## src/rtl/moore_pattern_detector_pkg.sv

```systemverilog
// moore_pattern_detector_pkg: shared constants and the masked-compare helper
package moore_pattern_detector_pkg;

    localparam int MAX_PAT_W = 16;

    function automatic logic masked_eq(
        input logic [MAX_PAT_W-1:0] hist,
        input logic [MAX_PAT_W-1:0] pattern,
        input logic [MAX_PAT_W-1:0] mask
    );
        return ((hist ^ pattern) & mask) == '0;
    endfunction

endpackage

```

## src/rtl/moore_pattern_detector_sat_counter.sv

```systemverilog
// sat_counter: saturating up-counter with synchronous clear taking priority
module sat_counter #(
    parameter int CNT_W = 8
) (
    input  logic             clk,
    input  logic             reset,
    input  logic             clr,
    input  logic             inc,
    output logic [CNT_W-1:0] count,
    output logic             sat
);

    logic [CNT_W-1:0] count_q, count_d;

    assign sat   = &count_q;
    assign count = count_q;

    // next count: clear wins, increment stops at all-ones
    always_comb begin
        count_d = clr ? '0 : (inc && !sat) ? count_q + 1'b1 : count_q;
    end

    // count register, async active-low reset
    always_ff @(posedge clk or negedge reset) begin
        if (!reset) count_q <= '0;
        else        count_q <= count_d;
    end

endmodule

```

## src/rtl/moore_pattern_detector.sv

```systemverilog
// moore_pattern_detector: Moore serial-pattern detector with enable, overlap mode and hit counter
module moore_pattern_detector
    import moore_pattern_detector_pkg::*;
#(
    parameter int             PAT_W   = 4,
    parameter logic [PAT_W-1:0] PATTERN = 4'b1000,
    parameter logic [PAT_W-1:0] MASK    = 4'b0111,
    parameter bit             OVERLAP = 1'b1,
    parameter int             CNT_W   = 8
) (
    input  logic             clk,
    input  logic             reset,
    input  logic             en,
    input  logic             x,
    input  logic             clr_cnt,
    output logic             y,
    output logic [CNT_W-1:0] hit_count,
    output logic             cnt_sat
);

    localparam int FILL_W = $clog2(PAT_W + 1);
    localparam logic [FILL_W-1:0] FULL = FILL_W'(PAT_W);

    if (PAT_W < 2 || PAT_W > MAX_PAT_W || MASK == '0) begin : g_bad_cfg
        $error("moore_pattern_detector: illegal PAT_W/MASK configuration");
    end

    logic [PAT_W-1:0]  hist_q, hist_d, hist_n;
    logic [FILL_W-1:0] fill_q, fill_d, fill_n;
    logic              match_q, match_d, hit;

    // candidate history/fill for an accepted bit, match test, and hold when en is low
    always_comb begin
        hist_n  = {hist_q[PAT_W-2:0], x};
        fill_n  = (fill_q == FULL) ? fill_q : fill_q + 1'b1;
        hit     = (fill_n == FULL) && masked_eq(MAX_PAT_W'(hist_n), MAX_PAT_W'(PATTERN), MAX_PAT_W'(MASK));
        hist_d  = en ? hist_n : hist_q;
        fill_d  = !en ? fill_q : (hit && !OVERLAP) ? '0 : fill_n;
        match_d = en ? hit : match_q;
    end

    // state registers, async active-low reset discards any partial history
    always_ff @(posedge clk or negedge reset) begin
        if (!reset) begin
            hist_q  <= '0;
            fill_q  <= '0;
            match_q <= 1'b0;
        end else begin
            hist_q  <= hist_d;
            fill_q  <= fill_d;
            match_q <= match_d;
        end
    end

    assign y = match_q;

    sat_counter #(.CNT_W(CNT_W)) u_cnt (
        .clk   (clk),
        .reset (reset),
        .clr   (clr_cnt),
        .inc   (en && hit),
        .count (hit_count),
        .sat   (cnt_sat)
    );

endmodule

```

## config.mk

```make
export PLATFORM = ihp-sg13g2
export DESIGN_NAME = moore_pattern_detector
export DESIGN_NICKNAME = d
export VERILOG_FILES = /design/src/rtl/moore_pattern_detector_pkg.sv /design/src/rtl/moore_pattern_detector_sat_counter.sv /design/src/rtl/moore_pattern_detector.sv
export SDC_FILE = /design/constraint.sdc
export NUM_CORES = 1
export LEC_CHECK = 0
export ABC_AREA = 1
export BUFFER_PORTS_ARGS = -buffer_cell sg13g2_buf_4
export CAP_MARGIN = 20
export CORE_AREA = 18 18 81 84
export CTS_CLUSTER_SIZE = 6
export DETAILED_ROUTE_END_ITERATION = 10
export DIE_AREA = 0 0 99 102
export SYNTH_ARGS = -nofsm -noshare
export SYNTH_HDL_FRONTEND = slang
export SYNTH_HIERARCHICAL = 1
export SYNTH_SLANG_ARGS = --single-unit
```

## constraint.sdc

```tcl
create_clock -name clk -period 2.15 [get_ports clk]
set_clock_uncertainty 0.15 [all_clocks]
set_input_delay 0.3225 -clock clk [delete_from_list [all_inputs] [get_ports clk]]
set_output_delay 0.3225 -clock clk [all_outputs]
set_load 0.01 [all_outputs]
```

==> flow_summary.json, run 1 <==
{
  "cp_cell_sequence": "nand3_1, nor3_2, nand4_1, inv_1, buf_4",
  "routed_via_density": 5.83,
  "slew_headroom_pct": 85.9,
  "register_area_um2": 686,
  "leakagePower_nw": 159,
  "nets": 114,
  "rr_startpoint": "u_cnt/count[0]",
  "ys_types": 17,
  "crit_start": "u_cnt/count[0]",
  "cts_tree": "done",
  "synth_seq_area_share_pct": 51.8,
  "hold_ws_ps": 126,
  "htreeDepth": 1,
  "root_buffer": "buf_2",
  "post_cts_resized": 0,
  "die_h_um": 102,
  "yosys_warnings": 4,
  "io_pins": 15,
  "synth_most_common_cell": "nand2_1",
  "synth-seq-cells": 14,
  "syn_area_um2": 1320,
  "fillCellCount": 264,
  "avgSynthCellArea_um2": 14.9,
  "worstHoldPathType": "input port to flop",
  "cp.required_ps": 1680,
  "finalSetupTns_ps": 0,
  "dpl.hpwl_mm": 1.69,
  "end_kind": "output pin",
  "drt_wl_total_mm": 2.04,
  "multi_input_area_um2": 543,
  "grt_pass1_vias": 618,
  "finalSetupViolations": 0,
  "fmax_mhz": 560,
  "rsz0062_at_grt": "false",
  "grt_max_degree": 9,
  "stdcell_count": 107,
  "area_growth_pct": 17.9,
  "ys_top_cells_by_area": "dfrbpq_1 52%, nand2_1 8.8%, nand3_1 7.5%",
  "slowest_stage": "nand4_1",
  "power-per-cell-area_nw_per_um2": 357,
  "wl_per_cell_um": 19.0,
  "clock_path_buffers": 2,
  "start_util_pct": 33.0,
  "drive_gt1_share_pct": 24.3,
  "min_from": "clr_cnt",
  "cts_setup_buffers": 0,
  "drt_first_iter_violations": 55,
  "nWellTaps": 0,
  "worstMarginPinSlew_ps": 354,
  "firstDrtPassIters": 4,
  "run_status": "complete, no violations",
  "dp_slack_ps": 563,
  "grt_use_total_pct": 3.20,
  "antenna_left": 0,
  "rows": 17,
  "vdd_drop_max_uv": 2950,
  "yosysTopAreaCellShare_pct": 51.8,
  "worst_slack_ps": 365,
  "place.gp.congestion": 0.489,
  "core-area_um2": 4010,
  "grt_first_pass_wirelength_mm": 3.56,
  "crit_type": "flop to output pin",
  "vias": 624,
  "max_cap_violations": 0,
  "synthTopCellsByCount": "16 x nand2_1, 15 x inv_1, 14 x dfrbpq_1",
  "synth_ff_type": "dfrbpq_1",
  "path_max_fanout": 7,
  "fanout_violations": 0,
  "finalCritPeriodShare_pct": 83.0,
  "clk_latency_ps": 170,
  "critPathMaxStageDelay_ps": 350,
  "die_area_um2": 10100,
  "fin_crit_ps": 1780,
  "port_buffers": 14,
  "drc": 0,
  "critPathLaunchType": "flop",
  "clkTransAtPathRegs_ps": 80,
  "clock-sinks": 14,
  "grt_antenna_before_repair": 0,
  "dp.cells": 104,
  "synthesis.nets": 94,
  "postCtsHoldBufs": 0,
  "synth_top_area_cell": "dfrbpq_1",
  "numCtsBuffers": 3,
  "maxSlewViolCount": 0,
  "diodes": 0,
  "die_w_um": 99,
  "worstPathArrival_ps": 1310,
  "hold_viol_final": 0,
  "overflow": 0,
  "syn_inst": 89
}
## kinds of logic (layout without fill, tap and decap cells)
family / count (synthesis) / count (layout) / synth area share [%]
buf+inv: 17 / 35 / 7.26
compound gates: 7 / 7 / 4.79
simple gates: 47 / 47 / 31.8
xor+xnor: 4 / 4 / 4.38
flops: 14 / 14 / 51.8
## layout by cell type (no fill, tap or decap), types with 5 or more instances in the layout
master,Yosys,routed
nand4_1,5,5
dfrbpq_1,14,14
buf_4,0,14
nand2_1,16,16
nand3_1,11,11
nand2_2,5,5
inv_1,15,15
a21oi_1,6,6
## report_power, final
| part | switching [mW] | internal (mW) |
|---|---|---|
| logic | 0.0310 | 0.0325 |
| clock network | 0.0491 | 0.0281 |
| registers | 0.0230 | 0.394 |
## stage by stage
stage               utilization (%)  cell area, um2  power (mW)
finish                         39.0            1560       0.558
global route                   39.0            1560       0.580
CTS                            39.0            1560       0.561
detailed placement             38.3            1530       0.489
global placement               38.3            1530       0.485
floorplan                         -            1320       0.466
## area by class of cell
type / count / area share, %
Timing Repair Buffer: 16 / 13.9
Inverter: 16 / 5.69
Clock buffer: 3 / 1.74
Sequential cell: 14 / 43.9
Multi-Input combinational cell: 58 / 34.7
## sequential cells by signal (all words and copies together) (netlist names)
signal / count
u_cnt/count: 8
fill_q: 3
y: 1
hist_q: 2
## worst paths after layout
kind	slack [ps]	depth (start not counted)	to
max in group asynchronous	1350	2	fill_q[1]
min reg2reg	150	2	hist_q[1]
max reg2reg	610	6	u_cnt/count[1]
max	370	5	cnt_sat
min in group asynchronous	200	1	hist_q[0]
min	130	2	u_cnt/count[7]
## worst max-delay path: cells and delay by family, from the launching register on
family / cells / cell delay [ps]
buffers and inverters: 2 / 200
and+or+nand+nor: 3 / 690
DFF: 1 / 250
## layer usage
metal,part of all wire [%],global-route usage (%),routed length (um),vias up
Metal5,0,0,0,-
Metal4,2.3,0,47,0
Metal3,47,5.28,964,17
Metal2,50,7.76,1030,272
Metal1,-,-,-,335
Note: power is estimated with default switching activity, not from simulation.
==> inputs of run 2 (changes only) <==
==> constraint.sdc (replaced) <==
create_clock -name clk -period 1.55 [get_ports clk]
set_clock_uncertainty 0.15 [all_clocks]
set_input_delay 0.2325 -clock clk [delete_from_list [all_inputs] [get_ports clk]]
set_output_delay 0.2325 -clock clk [all_outputs]
set_load 0.01 [all_outputs]
==> run 2 against run 1 <==
Die area unchanged. Global-route usage increased by 0.15 points. Sequential power increased by 39%. Critical path type unchanged.
==> flow_summary.json, run 2 (same netlist as run 1, synthesis figures left out) <==
{
  "max_cap_violations": 0,
  "port_buffers": 14,
  "dp.cells": 105,
  "critPathLaunchType": "flop",
  "path_max_fanout": 6,
  "clkTransAtPathRegs_ps": 70,
  "slew_headroom_pct": 90.6,
  "drive_gt1_share_pct": 25.5,
  "start_util_pct": 33.0,
  "numCtsBuffers": 3,
  "final_cell_area_um2": 1590,
  "drc": 0,
  "hold_viol_final": 0,
  "fanout_violations": 0,
  "worstPathArrival_ps": 1040,
  "cp.required_ps": 1170,
  "finalSetupTns_ps": 0,
  "place.gp.congestion": 0.489,
  "grt_pass1_vias": 641,
  "die_h_um": 102,
  "rsz0062_at_grt": "false",
  "final_common_cell": "nand2_1",
  "drt_first_iter_violations": 50,
  "final_cell_mix": "16 x nand2_1, 15 x inv_1, 14 x buf_4",
  "fmax_mhz": 701,
  "stdcell_count": 110,
  "postCtsHoldBufs": 0,
  "grt_max_degree": 9,
  "wl_per_cell_um": 20.0,
  "die_w_um": 99,
  "fin_crit_ps": 1430,
  "htreeDepth": 1,
  "finalCritPeriodShare_pct": 92.0,
  "nets": 117,
  "nWellTaps": 0,
  "vias": 622,
  "grt_antenna_before_repair": 0,
  "diodes": 0,
  "clock_path_buffers": 2,
  "run_status": "complete, no violations",
  "io_pins": 15,
  "firstDrtPassIters": 4,
  "rows": 17,
  "core-area_um2": 4010,
  "drt_wl_total_mm": 2.20,
  "worstHoldPathType": "input port to flop",
  "clock-sinks": 14,
  "dpl.hpwl_mm": 1.75,
  "antenna_left": 0,
  "root_buffer": "buf_2",
  "overflow": 0,
  "die_area_um2": 10100,
  "routed_via_density": 5.65,
  "maxSlewViolCount": 0,
  "end_kind": "output pin",
  "grt_use_total_pct": 3.35,
  "power-per-cell-area_nw_per_um2": 487,
  "clk_latency_ps": 170,
  "vdd_drop_max_uv": 4750,
  "largest_reg_flops": 8,
  "crit_type": "flop to output pin",
  "power.total_uw": 774,
  "finalSetupViolations": 0,
  "grt_first_pass_wirelength_mm": 3.75,
  "fin_util_pct": 39.6,
  "area_growth_pct": 19.9,
  "placed_area_um2": 1540,
  "worstMarginPinSlew_ps": 237,
  "cts_tree": "done",
  "leakagePower_nw": 157
}
## run 2: cell types whose count changed in the layout (fill, tap and decap cells not counted), sizes merged
cell / previous run / this run
buf: 19 / 22
## run 2: area by class of cell
class / count / area, um2
clock buffers: 3 / 27.2
inverters: 16 / 88.9
multi-input cells: 58 / 543
fillers: 264 / 2420
repair buffers: 19 / 240
flip-flops and latches: 14 / 689
## run 2: worst max-delay path, cell delays in order, from the launching register on
cell      delay, ps
dfrbpq_2        240
nand3_1         130
nor3_2          150
nand4_1         180
inv_1            70
buf_4           100
## run 2: per-stage QoR
step           setup WS [ps]  hold slack (ps)
4_1_cts                 11.0             35.5
3_5_place_dp             130              141
6_report                 124             41.8
3_3_place_gp             215              126
5_1_grt                 24.6             31.2
2_1_floorplan            229              121
## run 2: what timing repair did
| action | 4_1_cts | 5_1_grt |
|---|---|---|
| endpoints found under the setup margin | 1 | 7 |
| gates cloned | 0 | 0 |
| pin swaps | 1 | 2 |
| resized for setup | 0 | 2 |
| setup buffers | 1 | 1 |
| endpoints found under the hold margin | 0 | 0 |
## run 2: worst paths after layout
check                               start             end  slack, ps  cells after the start
setup / recovery           u_cnt/count[0]         cnt_sat        120                      5
hold / removal                    clr_cnt  u_cnt/count[7]         40                      2
setup reg to reg           u_cnt/count[0]  u_cnt/count[3]        210                      7
hold reg to reg                 hist_q[0]       hist_q[0]        160                      2
max in group asynchronous           reset  u_cnt/count[5]        840                      2
min in group asynchronous           reset       hist_q[0]        110                      1
## run 2: layer usage
layer   GRT usage (%)  part of all wire [%]  vias up  wire length, um
Metal5              0                     0        -                0
Metal1              -                     -      339                -
Metal2           8.51                    51      266             1130
Metal3           5.20                    46       17             1010
Metal4              0                   2.8        0               61
## run 2: where the power goes
| group | internal [mW] | switching [mW] |
|---|---|---|
| registers | 0.547 | 0.0325 |
| logic | 0.0450 | 0.0419 |
| clock network | 0.0390 | 0.0682 |
| total | 0.631 | 0.143 |
